The PDK used here is ASAP7 with modified .lib files: the timing, capacitance and power values were changed, while the .lef, .gds and wire RC files are unchanged. All results below are for the modified .lib, and differ from what the original PDK gives.

[src/rtl/mem_access_unit_pkg.sv]
// Shared definitions for the data-memory access path: access modes, FSM
// encoding and the alignment rule used to reject requests before they reach memory.
package mem_pkg;

  localparam logic [1:0] MODE_BYTE = 2'b00;
  localparam logic [1:0] MODE_HALF = 2'b01;
  localparam logic [1:0] MODE_WORD = 2'b10;
  localparam logic [1:0] MODE_RSVD = 2'b11;

  typedef enum logic [1:0] {
    ST_IDLE  = 2'b00,
    ST_ISSUE = 2'b01,
    ST_RESP  = 2'b10
  } state_t;

  typedef struct packed {
    logic       we;
    logic [1:0] size;
    logic       sgn;
  } req_ctl_t;

  // True when the access must not touch memory: reserved size or an address
  // that is not a multiple of the access size.
  function automatic logic access_error(input logic [1:0] size, input logic [1:0] addr_lo);
    logic err;
    err = 1'b0;
    case (size)
      MODE_BYTE: err = 1'b0;
      MODE_HALF: err = addr_lo[0];
      MODE_WORD: err = (addr_lo != 2'b00);
      default:   err = 1'b1;
    endcase
    return err;
  endfunction

endpackage

[src/rtl/mem_access_unit_load_extend.sv]
// Sign/zero extension of right-justified load data; shared with the cache refill path.
module load_extend
  import mem_pkg::*;
(
  input  logic [31:0] i_dout,
  input  logic [1:0]  i_size,
  input  logic        i_signed,
  output logic [31:0] o_data
);

  always_comb begin
    o_data = i_dout;
    case (i_size)
      MODE_BYTE: o_data = {{24{i_signed & i_dout[7]}}, i_dout[7:0]};
      MODE_HALF: o_data = {{16{i_signed & i_dout[15]}}, i_dout[15:0]};
      default:   o_data = i_dout;
    endcase
  end

endmodule

[src/rtl/mem_access_unit.sv]
// CPU-side initiator for the data memory: one request at a time, one-cycle
// memory strobe, registered extended response held until consumed.
module mem_access_unit
  import mem_pkg::*;
#(
  parameter int ADDR_WIDTH = 12
) (
  input  logic                  clk,
  input  logic                  clr,
  input  logic                  req_valid,
  output logic                  req_ready,
  input  logic                  req_we,
  input  logic [1:0]            req_size,
  input  logic                  req_signed,
  input  logic [ADDR_WIDTH-1:0] req_addr,
  input  logic [31:0]           req_wdata,
  output logic                  resp_valid,
  input  logic                  resp_ready,
  output logic [31:0]           resp_rdata,
  output logic                  resp_err,
  output logic [ADDR_WIDTH-1:0] mem_addr,
  output logic [31:0]           mem_din,
  output logic [1:0]            mem_mode,
  output logic                  mem_str,
  output logic                  mem_sel,
  output logic                  mem_ld,
  input  logic [31:0]           mem_dout
);

  state_t                r_state, w_state_nxt;
  req_ctl_t              r_ctl;
  logic [ADDR_WIDTH-1:0] r_addr;
  logic [31:0]           r_wdata;
  logic [31:0]           r_rdata;
  logic                  r_err;

  logic                  w_accept;
  logic                  w_req_err;
  logic                  w_done;
  logic [31:0]           w_ext;

  assign w_accept  = req_valid && (r_state == ST_IDLE);
  assign w_req_err = access_error(req_size, req_addr[1:0]);
  assign w_done    = (r_state == ST_RESP) && resp_ready;

  load_extend u_ext (
    .i_dout   (mem_dout),
    .i_size   (r_ctl.size),
    .i_signed (r_ctl.sgn),
    .o_data   (w_ext)
  );

  always_ff @(posedge clk or posedge clr) begin
    if (clr) r_state <= ST_IDLE;
    else     r_state <= w_state_nxt;
  end

  always_comb begin
    w_state_nxt = r_state;
    req_ready   = 1'b0;
    resp_valid  = 1'b0;
    mem_sel     = 1'b0;
    mem_str     = 1'b0;
    mem_ld      = 1'b0;
    mem_mode    = '0;
    mem_addr    = '0;
    mem_din     = '0;
    case (r_state)
      ST_IDLE: begin
        req_ready = 1'b1;
        if (req_valid) w_state_nxt = w_req_err ? ST_RESP : ST_ISSUE;
      end
      ST_ISSUE: begin
        mem_sel     = 1'b1;
        mem_str     = r_ctl.we;
        mem_ld      = !r_ctl.we;
        mem_mode    = r_ctl.size;
        mem_addr    = r_addr;
        mem_din     = r_wdata;
        w_state_nxt = ST_RESP;
      end
      ST_RESP: begin
        resp_valid = 1'b1;
        if (resp_ready) w_state_nxt = ST_IDLE;
      end
      default: w_state_nxt = ST_IDLE;
    endcase
  end

  // Response data is cleared on accept so stores and errors return 0; a load
  // overwrites it with the extended memory word at the end of ISSUE.
  always_ff @(posedge clk or posedge clr) begin
    if (clr) begin
      r_ctl   <= '0;
      r_addr  <= '0;
      r_wdata <= '0;
      r_rdata <= '0;
      r_err   <= 1'b0;
    end else if (w_accept) begin
      r_ctl   <= '{we: req_we, size: req_size, sgn: req_signed};
      r_addr  <= req_addr;
      r_wdata <= req_wdata;
      r_rdata <= '0;
      r_err   <= w_req_err;
    end else if (r_state == ST_ISSUE) begin
      r_rdata <= r_ctl.we ? 32'h0 : w_ext;
    end else if (w_done) begin
      r_rdata <= '0;
      r_err   <= 1'b0;
    end
  end

  assign resp_rdata = r_rdata;
  assign resp_err   = r_err;

endmodule

[config.mk]
export PLATFORM = asap7
export DESIGN_NAME = mem_access_unit
export DESIGN_NICKNAME = d
export VERILOG_FILES = /design/src/rtl/mem_access_unit_pkg.sv /design/src/rtl/mem_access_unit_load_extend.sv /design/src/rtl/mem_access_unit.sv
export SDC_FILE = /design/constraint.sdc
export NUM_CORES = 1
export LEC_CHECK = 0
export ABC_CLOCK_PERIOD_IN_PS = 502
export BUFFER_PORTS_ARGS = -buffer_cell BUFx2_ASAP7_75t_R
export CORE_MARGIN = 2
export CORE_UTILIZATION = 45
export CORNER = WC
export DETAILED_ROUTE_END_ITERATION = 6
export PLACE_DENSITY_LB_ADDON = 0.05
export SYNTH_ARGS = -nofsm -noshare
export SYNTH_HDL_FRONTEND = slang
export SYNTH_SLANG_ARGS = --single-unit
export WC_NLDM_LIB_FILES = /design/modified/asap7sc7p5t_AO_RVT_SS_nldm_211120.lib /design/modified/asap7sc7p5t_INVBUF_RVT_SS_nldm_220122.lib /design/modified/asap7sc7p5t_OA_RVT_SS_nldm_211120.lib /design/modified/asap7sc7p5t_SIMPLE_RVT_SS_nldm_211120.lib /design/modified/asap7sc7p5t_SEQ_RVT_SS_nldm_220123.lib
[constraint.sdc]
# times in ps, capacitances in fF
create_clock -name clk -period 502 [get_ports clk]
set_input_delay 25.1 -clock clk [delete_from_list [all_inputs] [get_ports clk]]
set_output_delay 25.1 -clock clk [all_outputs]
set_load 0.5 [all_outputs]
[asap7_excerpts/config.mk]
# Some lines of asap7/config.mk
# A value set with ?= is a default, which the design's own settings replace.
export DONT_USE_CELLS          = *x1p*_ASAP7* *xp*_ASAP7*
export DONT_USE_CELLS          += SDF* ICG*
export IO_PLACER_H             ?= M4
export IO_PLACER_V             ?= M5
export PLACE_DENSITY ?= 0.60
export MIN_ROUTING_LAYER       ?= M2
export MIN_CLK_ROUTING_LAYER   ?= M4
export MAX_ROUTING_LAYER       ?= M7
[asap7_excerpts/tech.lef]
# Some lines of asap7/lef/asap7_tech_1x_201209.lef
LAYER M2
  TYPE ROUTING ;
  DIRECTION HORIZONTAL ;
  WIDTH 0.018 ;
  PITCH 0.045 0.036 ;
END M2
LAYER M3
  TYPE ROUTING ;
  DIRECTION VERTICAL ;
  PITCH 0.036 ;
  WIDTH 0.018 ;
END M3
LAYER M4
  TYPE ROUTING ;
  DIRECTION HORIZONTAL ;
  PITCH 0.048 ;
  WIDTH 0.024 ;
END M4
LAYER M5
  TYPE ROUTING ;
  DIRECTION VERTICAL ;
  PITCH 0.048 ;
  WIDTH 0.024 ;
END M5
LAYER M6
  TYPE ROUTING ;
  DIRECTION HORIZONTAL ;
  PITCH 0.064 ;
  WIDTH 0.032 ;
END M6
LAYER M7
  TYPE ROUTING ;
  DIRECTION VERTICAL ;
  PITCH 0.064 ;
  WIDTH 0.032 ;
  TYPE ROUTING ;
  DIRECTION VERTICAL ;
END M7
# Some lines of asap7/lef/asap7sc7p5t_28_R_1x_220121a.lef
SITE asap7sc7p5t
  CLASS CORE ;
  SIZE 0.054 BY 0.270 ;
END asap7sc7p5t
[asap7_excerpts/setRC.tcl]
# Some lines of asap7/setRC.tcl
# kohm/um and fF/um, for estimates until the routed wires are extracted.
set_layer_rc -layer M2 -resistance 4.62311E-02 -capacitance 1.84542E-01
set_layer_rc -layer M3 -resistance 3.63251E-02 -capacitance 1.53955E-01
set_layer_rc -layer M4 -resistance 2.03083E-02 -capacitance 1.89434E-01
set_layer_rc -layer M5 -resistance 1.93005E-02 -capacitance 1.71593E-01
set_layer_rc -layer M6 -resistance 1.18619E-02 -capacitance 1.76146E-01
set_layer_rc -layer M7 -resistance 1.25311E-02 -capacitance 1.47030E-01
set_wire_rc -signal -resistance 3.23151E-02 -capacitance 1.73323E-01
set_wire_rc -clock -resistance 5.13971E-02 -capacitance 1.44549E-01
[asap7_excerpts/modified/cells.lib]
/* modified .lib: these are not the original PDK's values */
/* An excerpt, not the whole library; the values are the modified ones that the flow read. Cells:
   for some kinds of gate, the type with the most instances after synthesis of run 1. Some cells of
   the worst setup path after synthesis of run 1 are included. Some of that path's arcs have their
   delay table, with only the index points near the path's slews and loads. Where several tables fit
   an arc's edges, the slowest sets its delay; tables that set no delay on this path are left out.
   Further tables are examples, with their first few index points only. All files have the units and
   conditions of the first. Everything else is left out. */
/* /design/modified/asap7sc7p5t_AO_RVT_SS_nldm_211120.lib (modified) */
library (asap7sc7p5t_AO_RVT_SS_nldm_211120) {
  delay_model : table_lookup;
  capacitive_load_unit (1,ff);
  leakage_power_unit : "1pW";
  time_unit : "1ps";
  voltage_unit : "1V";
  input_threshold_pct_fall : 50;
  input_threshold_pct_rise : 50;
  nom_voltage : 0.63;
  output_threshold_pct_fall : 50;
  output_threshold_pct_rise : 50;
  slew_lower_threshold_pct_fall : 10;
  slew_lower_threshold_pct_rise : 10;
  slew_upper_threshold_pct_fall : 90;
  slew_upper_threshold_pct_rise : 90;
  lu_table_template (delay_template_7x7_x1) {
    variable_1 : input_net_transition;
    variable_2 : total_output_net_capacitance;
  }
  cell (AO32x1_ASAP7_75t_R) {
    area : 0.11664;
    leakage_power () {
      value : 2035.38;
    }
    pin (Y) {
      direction : output;
      function : "(A1 * A2 * A3) + (B1 * B2)";
      max_capacitance : 46.08;
      timing () {
        related_pin : "A1";
        timing_sense : positive_unate;
        timing_type : combinational;
        cell_rise (delay_template_7x7_x1) {
          index_1 ("5, 10");
          index_2 ("0.72, 1.44");
          values ( \
            "52.5274, 62.074", \
            "54.737, 64.3083" \
          );
        }
      }
    }
    pin (A1) {
      direction : input;
      capacitance : 0.466978;
    }
    pin (A2) {
      direction : input;
      capacitance : 0.382854;
    }
    pin (A3) {
      direction : input;
      capacitance : 0.431154;
    }
    pin (B1) {
      direction : input;
      capacitance : 0.415392;
    }
    pin (B2) {
      direction : input;
      capacitance : 0.373094;
    }
  }
}
/* /design/modified/asap7sc7p5t_INVBUF_RVT_SS_nldm_220122.lib (modified) */
library (asap7sc7p5t_INVBUF_RVT_SS_nldm_211120) {
  lu_table_template (delay_template_7x7_x1) {
    variable_1 : input_net_transition;
    variable_2 : total_output_net_capacitance;
  }
  cell (BUFx12f_ASAP7_75t_R) {
    area : 0.26244;
    pin (Y) {
      direction : output;
      function : "A";
      max_capacitance : 368.64;
      timing () {
        related_pin : "A";
        timing_sense : positive_unate;
        timing_type : combinational;
        cell_fall (delay_template_7x7_x1) {
          index_1 ("20, 40");
          index_2 ("5.76, 11.52");
          values ( \
            "40.683, 45.5561", \
            "50.2673, 55.2523" \
          );
        }
      }
    }
    pin (A) {
      direction : input;
      capacitance : 1.93645;
    }
  }
  cell (BUFx2_ASAP7_75t_R) {
    area : 0.0729;
    leakage_power () {
      value : 2187.64;
    }
    pin (Y) {
      direction : output;
      function : "A";
      max_capacitance : 92.16;
    }
    pin (A) {
      direction : input;
      capacitance : 0.450785;
    }
  }
  cell (INVx1_ASAP7_75t_R) {
    area : 0.04374;
    leakage_power () {
      value : 685.943;
    }
    pin (Y) {
      direction : output;
      function : "!A";
      max_capacitance : 46.08;
    }
    pin (A) {
      direction : input;
      capacitance : 0.44565;
    }
  }
  cell (INVx2_ASAP7_75t_R) {
    area : 0.05832;
    pin (Y) {
      direction : output;
      function : "!A";
      max_capacitance : 92.16;
      timing () {
        related_pin : "A";
        timing_sense : negative_unate;
        timing_type : combinational;
        cell_fall (delay_template_7x7_x1) {
          index_1 ("20, 40");
          index_2 ("1.44, 2.88");
          values ( \
            "14.8227, 19.6512", \
            "19.9921, 26.7141" \
          );
        }
      }
    }
    pin (A) {
      direction : input;
      capacitance : 0.854207;
    }
  }
}
/* /design/modified/asap7sc7p5t_OA_RVT_SS_nldm_211120.lib (modified) */
library (asap7sc7p5t_OA_RVT_SS_nldm_211120) {
  lu_table_template (delay_template_7x7_x1) {
    variable_1 : input_net_transition;
    variable_2 : total_output_net_capacitance;
  }
  power_lut_template (power_template_7x7_x1) {
    variable_1 : input_transition_time;
    variable_2 : total_output_net_capacitance;
  }
  cell (OA21x2_ASAP7_75t_R) {
    area : 0.10206;
    leakage_power () {
      value : 4517.18;
    }
    pin (Y) {
      direction : output;
      function : "(A1 * B) + (A2 * B)";
      max_capacitance : 92.16;
      timing () {
        related_pin : "B";
        timing_sense : positive_unate;
        timing_type : combinational;
        when : "(A1 * !A2)";
        cell_rise (delay_template_7x7_x1) {
          index_1 ("40, 80, 160");
          index_2 ("1.44, 2.88, 5.76");
          values ( \
            "54.655, 62.5299, 76.3096", \
            "65.8806, 73.9851, 88.0188", \
            "82.2263, 90.7011, 104.981" \
          );
        }
      }
      internal_power () {
        related_pin : "B";
        when : "(!A1 * A2)";
        rise_power (power_template_7x7_x1) {
          index_1 ("5, 10");
          index_2 ("1.44, 2.88, 5.76");
          values ( \
            "0.121136, 0.126457, 0.131415", \
            "0.119441, 0.124575, 0.129618" \
          );
        }
      }
    }
    pin (A1) {
      direction : input;
      capacitance : 0.579696;
    }
    pin (A2) {
      direction : input;
      capacitance : 0.613504;
    }
    pin (B) {
      direction : input;
      capacitance : 0.600717;
    }
  }
}
/* /design/modified/asap7sc7p5t_SIMPLE_RVT_SS_nldm_211120.lib (modified) */
library (asap7sc7p5t_SIMPLE_RVT_SS_nldm_211120) {
  lu_table_template (delay_template_7x7_x1) {
    variable_1 : input_net_transition;
    variable_2 : total_output_net_capacitance;
  }
  power_lut_template (power_template_7x7_x1) {
    variable_1 : input_transition_time;
    variable_2 : total_output_net_capacitance;
  }
  cell (AND3x1_ASAP7_75t_R) {
    area : 0.08748;
    leakage_power () {
      value : 2171.23;
    }
    pin (Y) {
      direction : output;
      function : "(A * B * C)";
      max_capacitance : 46.08;
      timing () {
        related_pin : "A";
        timing_sense : positive_unate;
        timing_type : combinational;
        cell_rise (delay_template_7x7_x1) {
          index_1 ("5, 10");
          index_2 ("0.72, 1.44, 2.88");
          values ( \
            "40.7774, 48.1954, 61.0645", \
            "42.3166, 49.6909, 62.5968" \
          );
        }
      }
    }
    pin (A) {
      direction : input;
      capacitance : 0.625482;
    }
    pin (B) {
      direction : input;
      capacitance : 0.582692;
    }
    pin (C) {
      direction : input;
      capacitance : 0.581791;
    }
  }
  cell (NAND2x1_ASAP7_75t_R) {
    area : 0.08748;
    leakage_power () {
      value : 1346.27;
    }
    pin (Y) {
      direction : output;
      function : "(!A) + (!B)";
      max_capacitance : 46.08;
      timing () {
        related_pin : "B";
        timing_sense : negative_unate;
        timing_type : combinational;
        cell_rise (delay_template_7x7_x1) {
          index_1 ("5, 10, 20, 40");
          index_2 ("0.72, 1.44");
          values ( \
            "23.1401, 32.2958", \
            "26.1073, 35.3679", \
            "32.8148, 41.7378", \
            "43.2073, 54.955" \
          );
        }
      }
      internal_power () {
        related_pin : "B";
        rise_power (power_template_7x7_x1) {
          index_1 ("5, 10");
          index_2 ("0.72, 1.44");
          values ( \
            "0.133157, 0.137322", \
            "0.127688, 0.132904" \
          );
        }
      }
    }
    pin (A) {
      direction : input;
      capacitance : 0.749168;
    }
    pin (B) {
      direction : input;
      capacitance : 0.7488;
    }
  }
  cell (NOR2x1_ASAP7_75t_R) {
    area : 0.08748;
    leakage_power () {
      value : 2285.78;
    }
    pin (Y) {
      direction : output;
      function : "(!A * !B)";
      max_capacitance : 46.08;
      timing () {
        related_pin : "A";
        timing_sense : negative_unate;
        timing_type : combinational;
        cell_rise (delay_template_7x7_x1) {
          index_1 ("5, 10, 20");
          index_2 ("0.72, 1.44, 2.88");
          values ( \
            "25.5188, 34.0285, 50.8621", \
            "28.5055, 37.0784, 53.9812", \
            "33.676, 42.3129, 59.3185" \
          );
        }
      }
    }
    pin (A) {
      direction : input;
      capacitance : 0.846185;
    }
    pin (B) {
      direction : input;
      capacitance : 0.860089;
    }
  }
  cell (OR2x2_ASAP7_75t_R) {
    area : 0.08748;
    leakage_power () {
      value : 3337.25;
    }
    pin (Y) {
      direction : output;
      function : "(A) + (B)";
      max_capacitance : 92.16;
    }
    pin (A) {
      direction : input;
      capacitance : 0.520337;
    }
    pin (B) {
      direction : input;
      capacitance : 0.535503;
    }
  }
  cell (OR3x1_ASAP7_75t_R) {
    area : 0.08748;
    pin (Y) {
      direction : output;
      function : "(A) + (B) + (C)";
      max_capacitance : 46.08;
      timing () {
        related_pin : "A";
        timing_sense : positive_unate;
        timing_type : combinational;
        cell_fall (delay_template_7x7_x1) {
          index_1 ("20, 40");
          index_2 ("1.44, 2.88, 5.76");
          values ( \
            "91.6532, 108.611, 137.773", \
            "102.011, 118.979, 148.134" \
          );
        }
      }
    }
    pin (A) {
      direction : input;
      capacitance : 0.604097;
    }
    pin (B) {
      direction : input;
      capacitance : 0.561993;
    }
    pin (C) {
      direction : input;
      capacitance : 0.562566;
    }
  }
  cell (TIEHIx1_ASAP7_75t_R) {
    area : 0.04374;
    leakage_power () {
      value : 1.43322;
    }
    pin (H) {
      direction : output;
      function : "1";
    }
  }
}
/* /design/modified/asap7sc7p5t_SEQ_RVT_SS_nldm_220123.lib (modified) */
library (asap7sc7p5t_SEQ_RVT_SS_nldm_220123) {
  lu_table_template (delay_template_7x7) {
    variable_1 : input_net_transition;
    variable_2 : total_output_net_capacitance;
  }
  power_lut_template (passive_power_template_7x1) {
    variable_1 : input_transition_time;
  }
  cell (DFFASRHQNx1_ASAP7_75t_R) {
    area : 0.37908;
    leakage_power () {
      value : 5926.5;
    }
    pin (QN) {
      direction : output;
      function : "IQN";
      max_capacitance : 46.08;
      timing () {
        related_pin : "CLK";
        timing_sense : non_unate;
        timing_type : rising_edge;
        cell_rise (delay_template_7x7) {
          index_1 ("5, 10, 20");
          index_2 ("0.72, 1.44");
          values ( \
            "81.444, 90.2253", \
            "83.4333, 92.2305", \
            "87.4491, 96.2547" \
          );
        }
      }
    }
    pin (CLK) {
      direction : input;
      capacitance : 0.342846;
      internal_power () {
        when : "(!D * !RESETN * !SETN * !QN)";
        rise_power (passive_power_template_7x1) {
          index_1 ("5, 10, 20");
          values ( \
            "0.169814, 0.168557, 0.166565" \
          );
        }
      }
    }
    pin (D) {
      direction : input;
      capacitance : 0.416971;
    }
    pin (RESETN) {
      direction : input;
      capacitance : 0.55618;
    }
    pin (SETN) {
      direction : input;
      capacitance : 0.810864;
    }
    ff (IQN,IQNN) {
      clear : "!SETN";
      clocked_on : "CLK";
      next_state : "!D";
      preset : "!RESETN";
    }
  }
}
The following results are with the modified .lib, not the original.
; ---- The excerpt's cells in the synthesized netlist of run 1
[synth_cell_usage]
columns = cell, n, area_um2
row1 = DFFASRHQNx1, 83, 31.464
row2 = OA21x2, 50, 5.103
row3 = BUFx2, 47, 3.426
row4 = NAND2x1, 46, 4.024
row5 = NOR2x1, 46, 4.024
row6 = INVx1, 40, 1.750
row7 = AO32x1, 32, 3.732
row8 = AND3x1, 5, 0.437
row9 = OR2x2, 3, 0.262
row10 = INVx2, 3, 0.175
row11 = BUFx12f, 1, 0.262
row12 = OR3x1, 1, 0.087
row13 = TIEHIx1, 1, 0.044
row14 = types not in the excerpt (10), 49, 5.365
row15 = all cells, 407, 60.157

; ---- Cell delays on the worst setup path before layout of run 1
; No wires, ideal clock.
[synth_launch]
path_type = register to register
launch_clock_arrival_ps = 0.0
[synth_path_arcs]
columns = cell, pins, edge_in_out, in_slew_ps, load_fF, arc_delay_ps, t_out_ps
row1 = DFFASRHQNx1, CLK -> QN, rise -> rise, 0.0, 1.00, 82.8, 82.8
row2 = BUFx6f, A -> Y, rise -> rise, 37.2, 6.38, 50.7, 133.5
row3 = INVx2, A -> Y, rise -> fall, 30.7, 2.17, 20.6, 154.1
row4 = OR3x1, A -> Y, fall -> fall, 21.0, 3.09, 111.2, 265.3
row5 = BUFx6f, A -> Y, fall -> fall, 78.9, 6.82, 70.4, 335.7
row6 = BUFx12f, A -> Y, fall -> fall, 30.1, 6.90, 46.5, 382.2
row7 = NAND2x1, B -> Y, fall -> rise, 19.8, 0.60, 31.2, 413.5
row8 = OA21x2, B -> Y, rise -> rise, 53.8, 0.42, 52.9, 466.4
[synth_path_end]
arrival_ps = 466.4
t_required_ps = 463.8
setup_slack_ps = -2.6

The following results are with the modified .lib, not the original.
==> impl_metrics.tcl, run 1 <==
set metrics [dict create \
    dp_hpwl_mm 1.12 \
    cts-root-buf "BUFx4" \
    critical_path.top_delay_family "buffers and inverters" \
    route.detailed.drc 0 \
    dp_worst_setup_slack_ps 3.26 \
    worst_ep_arrival_time_ps 558 \
    tns_ps -4499 \
    fin_crit_sh_pct 116 \
    synth_cell_types 23 \
    cp_max_fo 7 \
    cap_viol_max_count 0 \
    numClockSinks 83 \
    min_path_cells 3 \
    clk_pin_slew_ps 45 \
    drt_wl_total_mm 1.81 \
    clock.fmax_mhz 1720 \
    coreArea_um2 130 \
    n_antenna_cell 0 \
    die_area_um2 242 \
    max_stage_delay_ps 114 \
    synth_area_um2 60.2 \
    power_density_nw_per_um2 5610 \
    die_height_um 15.6 \
    yosys_register_bits 83 \
    ys_seq_area_share_pct 52.3 \
    grt_max_degree 55 \
    grt_pass1_wl_mm 2.63 \
    seq_area_um2 31.5 \
    hold_start "mem_dout[24]" \
    port-buffer-count 167 \
    hold_end "resp_rdata[24]$_DFFE_PP0P_" \
    cts_tree "done" \
    nets 867 \
    areaGrowthSynthToFinish_pct 64.3 \
    drtIter0Drc 80 \
    cp.required_ps 477 \
    setup_slack_ps -80.7 \
    cts-htree-levels 3 \
    num_io_pins 168 \
    drv_slew 0 \
    status "complete, but fails checks" \
    reg2regPathDepth 8 \
    crit_path_cell_trace "BUFx6f > NAND2x2 > BUFx6f > BUFx12f > NOR2x2 > BUFx3" \
    cp-end-kind "output pin" \
    relSlewSlack_pct 17.4 \
    critPathBufInv 4 \
    grt_pass1_vias 5036 \
    cts_inserted_buffers 9 \
    grt_use_total_pct 8.43 \
    floorplan.rows 42 \
    rsz0062_at_grt "yes" \
    irDropWorstVdd_mv 2.51 \
    clock_latency_ps 133 \
    start_util_pct 46.1 \
    die_w_um 15.6 \
    start_kind "register" \
    reg2reg_slack_ps -54 \
    syn_area_per_cell_um2 0.148 \
    wl_per_cell_um 2.08 \
    synth_cells 407 \
    finalHoldViolations 0 \
    dp_cells 695 \
    drive_gt1_share_pct 64.1 \
    dr.pass1.iters 4 \
    crit_top_cell "BUFx6f" \
    setup_violations 117 \
    via_count 5369 \
    multiInputGateArea_um2 26.6 \
    fill_cells 644 \
    place_congestion 0.560 \
    leakage_nw 1590 \
    reg2reg_from "r_state[0]$_DFFE_PP0P_" \
    grt-ovfl-total 0 \
    final_cells 872 \
    cts_buffer_depth 2 \
    min_period_ps 583 \
    ant_nets 0 \
    worstMarginPinSlew_ps 264 \
    yosys_warnings 1 \
    holdCritPathClass "primary input to register" \
    violations "negative setup slack" \
    finClkSkew_ps 8.59 \
    via_per_inst 6.16 \
    rr_endpoint "r_ctl[2]$_DFFE_PP0P_" \
    slowest_stage "DFFASRHQNx1" \
    critPathKind "register to output pin" \
]
metal layers:
metal  part of all wire, %  routed length (um)  track usage [%]
M6                       0                   0                0
M2                      33                 605             16.9
M7                       0                   0                0
M3                      49                 885             16.8
M4                      12                 215             3.85
M5                     5.8                 105             3.91
final cells by class:
cell class              instances  share of cell area (%)
repair buffers                341                    31.0
well taps                      84                    2.48
inverters                      43                    2.20
clock inverters                 4                   0.265
clock buffers                  12                    1.52
multi-input cells             220                    26.9
repair inverters                2                   0.177
tie cells                      83                    3.67
flip-flops and latches         83                    31.8
worst max path at each step:
stage                           startpoint                    endpoint  slack, ps  depth (start not counted)
floorplan           r_state[1]$_DFFE_PP0P_     r_wdata[10]$_DFFE_PP0P_         -3                          7
global placement    r_state[0]$_DFFE_PP0P_  resp_rdata[27]$_DFFE_PP0P_         12                          6
detailed placement  r_state[1]$_DFFE_PP0P_     r_wdata[22]$_DFFE_PP0P_          3                          5
CTS                 r_state[0]$_DFFE_PP0P_                 mem_din[23]        -80                          7
global route        r_state[1]$_DFFE_PP0P_                mem_addr[11]       -105                          6
finish              r_state[1]$_DFFE_PP0P_                 mem_din[18]        -81                          6
cells by family after synthesis:
group | share of synthesized area (%)
buffers and inverters | 11.3
other | 0.0727
AOI/OAI and AO/OA | 20.6
and+or+nand+nor | 15.8
DFF | 52.3
repair_timing:
item,in CTS,in global routing
setup endpoints to repair,49,125
hold buffers,113,7
pin swaps,31,7
hold endpoints to repair,111,7
gates resized for setup,115,97
cloned,8,11
setup buffers,7,18
cells in the mapped netlist, drive strengths merged:
library cell | number | area share, %
AO22 | 16 | 3.5
AND3 | 5 | 0.73
OR2 | 3 | 0.44
AO32 | 32 | 6.2
BUF | 60 | 8.1
OA21 | 50 | 8.5
AND2 | 5 | 0.82
AOI21 | 1 | 0.19
AO221 | 1 | 0.24
NAND2 | 47 | 6.9
INV | 43 | 3.2
TIEHI | 1 | 0.073
OR3 | 1 | 0.15
OA22 | 1 | 0.24
DFFASRHQN | 83 | 52
AO21 | 12 | 1.7
NOR2 | 46 | 6.7
state kept, by name (all words and copies together), names as in the netlist:
signal / count
r_addr: 12
r_wdata: 32
r_ctl: 4
resp_err: 1
resp_rdata: 32
r_state: 2
tightest hold or removal path, cell delays in order:
cell,delay (ps)
BUFx2,32
AO22x1,50
AO32x1,62
layout by cell type (no fill, tap or decap), types with 2 or more instances in the layout:
master,count
AND2x2,4
AND3x1,5
AO21x1,12
AO22x1,16
AO32x1,32
BUFx10,2
BUFx12f,19
BUFx2,246
BUFx3,57
BUFx4,9
BUFx6f,18
DFFASRHQNx1,83
INVx1,38
INVx2,2
INVx3,5
INVx4,2
NAND2x1,7
NAND2x2,40
NOR2x1,5
NOR2x2,41
OA21x2,50
OR2x2,3
TIEHIx1,83
report_power, final:
group	leakage, nW	internal [mW]	switching (mW)
Clock	34.3	0.0471	0.0440
Sequential	286	0.151	0.0455
Combinational	1270	0.156	0.109
per-stage QoR:
step / hold slack [ps] / util (%) / instance area, um2 / total power [mW]
floorplan: 50.2 / - / 63.7 / 0.321
global placement: 87.2 / 57.7 / 75.3 / 0.359
detailed placement: 87.8 / 57.7 / 75.3 / 0.361
CTS: 1.44 / 69.8 / 91.1 / 0.496
global route: 0.649 / 75.8 / 98.9 / 0.576
finish: 7.51 / 75.8 / 98.9 / 0.554
(Power assumes the default switching activity.)
==> run 2: changes to the inputs <==
PLACE_DENSITY = 0.76   (was unset)
PLACE_DENSITY_LB_ADDON = unset   (was 0.05)
The following results are with the modified .lib, not the original.
==> impl_metrics.tcl, run 2 (synthesis gave the netlist of run 1 again) <==
set metrics [dict create \
    reg2reg_from "r_state[1]$_DFFE_PP0P_" \
    holdCritPathClass "primary input to register" \
    die_area_um2 242 \
    power_density_nw_per_um2 5650 \
    drv_slew 0 \
    reg2regPathDepth 7 \
    crit_path_cell_trace "INVx2 > BUFx6f > NAND2x2 > BUFx6f > BUFx12f > NOR2x2 > BUFx3" \
    die_w_um 15.6 \
    worstMarginPinSlew_ps 225 \
    cts-htree-levels 3 \
    status "complete, but fails checks" \
    violations "negative setup slack" \
    multiInputGateArea_um2 25.4 \
    dr.pass1.iters 4 \
    reg2reg_slack_ps -57 \
    cts_tree "done" \
    wl_per_cell_um 2.28 \
    cp_max_fo 8 \
    seq_area_um2 31.5 \
    grt_pass1_vias 5168 \
    crit_end "mem_din[19]" \
    via_per_inst 6.43 \
    worst_ep_arrival_time_ps 558 \
    cts_buffer_depth 2 \
    mostFrequentLayoutCell "BUFx2" \
    numClockSinks 83 \
    cap_viol_max_count 0 \
    max_stage_delay_ps 107 \
    ant_nets 0 \
    min_period_ps 583 \
    clock_latency_ps 134 \
    n_antenna_cell 0 \
    dp_hpwl_mm 1.18 \
    areaGrowthSynthToFinish_pct 62.6 \
    irDropWorstVdd_mv 2.35 \
    crit_top_cell "BUFx6f" \
    via_count 5600 \
    grt_max_degree 50 \
    placed_cell_area_um2 75.6 \
    grt_use_total_pct 8.92 \
    relSlewSlack_pct 29.8 \
    num_io_pins 168 \
    rr_endpoint "r_wdata[1]$_DFFE_PP0P_" \
    setup_slack_ps -81.0 \
    start_kind "register" \
    critPathKind "register to output pin" \
    cts-root-buf "BUFx4" \
    place_congestion 0.579 \
    grt-ovfl-total 0 \
    slowest_stage "DFFASRHQNx1" \
    start_util_pct 46.1 \
    finClkSkew_ps 8.80 \
    cts_inserted_buffers 9 \
    clock.fmax_mhz 1720 \
    fin_area_um2 97.8 \
    floorplan.rows 42 \
    hold_start "mem_dout[23]" \
    min_path_cells 3 \
    die_height_um 15.6 \
    route.detailed.drc 0 \
    grt_pass1_wl_mm 2.74 \
    drive_gt1_share_pct 61.4 \
    layout_common_cells "BUFx2 (236), DFFASRHQNx1 (83), TIEHIx1 (83)" \
    cp-end-kind "output pin" \
    critPathLaunch "r_state[0]$_DFFE_PP0P_" \
    nets 866 \
    rsz0062_at_grt "yes" \
    tns_ps -6169 \
    setup_violations 127 \
    port-buffer-count 167 \
    clk_pin_slew_ps 49 \
    fill_cells 574 \
    coreArea_um2 130 \
    cp.required_ps 477 \
    drt_wl_total_mm 1.99 \
    finalHoldViolations 0 \
    drtIter0Drc 108 \
    fin_crit_sh_pct 116 \
    leakage_nw 1590 \
]
[run 2: how the worst min path moves through the flow]
stage | slack (ps) | endpoint
final | 8 | resp_rdata[23]$_DFFE_PP0P_
after global routing | 0.2 | resp_rdata[23]$_DFFE_PP0P_
after CTS | 1 | resp_rdata[11]$_DFFE_PP0P_
after detailed placement | 88 | r_wdata[20]$_DFFE_PP0P_
after global placement | 87 | r_wdata[16]$_DFFE_PP0P_
after floorplan | 50 | r_wdata[10]$_DFFE_PP0P_
[run 2: per-layer routing]
| layer | vias to the layer above | GRT usage (%) | wire length [um] |
|---|---|---|---|
| M4 | 102 | 4.58 | 249 |
| M3 | 464 | 17.9 | 1010 |
| M5 | 2 | 4.65 | 124 |
| M2 | 3043 | 16.7 | 605 |
| M7 | - | 0 | 0 |
| M6 | 0 | 0 | 0 |
| M1 | 1989 | - | - |
[run 2: power breakdown]
group | switching, mW | leakage [nW] | internal [mW]
clock network | 0.0428 | 35.8 | 0.0512
logic | 0.110 | 1270 | 0.153
registers | 0.0437 | 286 | 0.150
total | 0.197 | 1590 | 0.354
[run 2: area by class of cell]
type                    instances  share of cell area [%]
clock buffers                  13                    1.71
multi-input cells             220                    26.0
flip-flops and latches         83                    32.2
repair buffers                341                    31.5
clock inverters                 3                   0.134
well taps                      84                    2.50
repair inverters                1                   0.119
inverters                      43                    2.22
tie cells                      83                    3.71
[run 2: what timing repair did]
item	in CTS	in global routing
endpoints found under the hold margin	103	3
resized for setup	133	78
hold buffers	112	3
cloned	5	12
setup buffers	9	14
pin swaps	2	29
endpoints found under the setup margin	51	131
[run 2: worst max-delay path: cells and delay by family, from the launching register on]
kind | cells | cell delay [ps]
flops | 1 | 107
simple gates | 2 | 77
buf+inv | 5 | 233
[run 2: through the flow]
step	power, mW	hold slack [ps]	setup slack, ps	cells	util (%)
floorplan	0.321	50.2	-2.59	489	-
global placement	0.359	87.5	10.2	701	58.0
detailed placement	0.362	87.6	4.00	701	58.0
CTS	0.501	1.02	-69.9	843	70.6
global route	0.571	0.215	-102	871	75.0
finish	0.553	7.50	-81.0	871	75.0
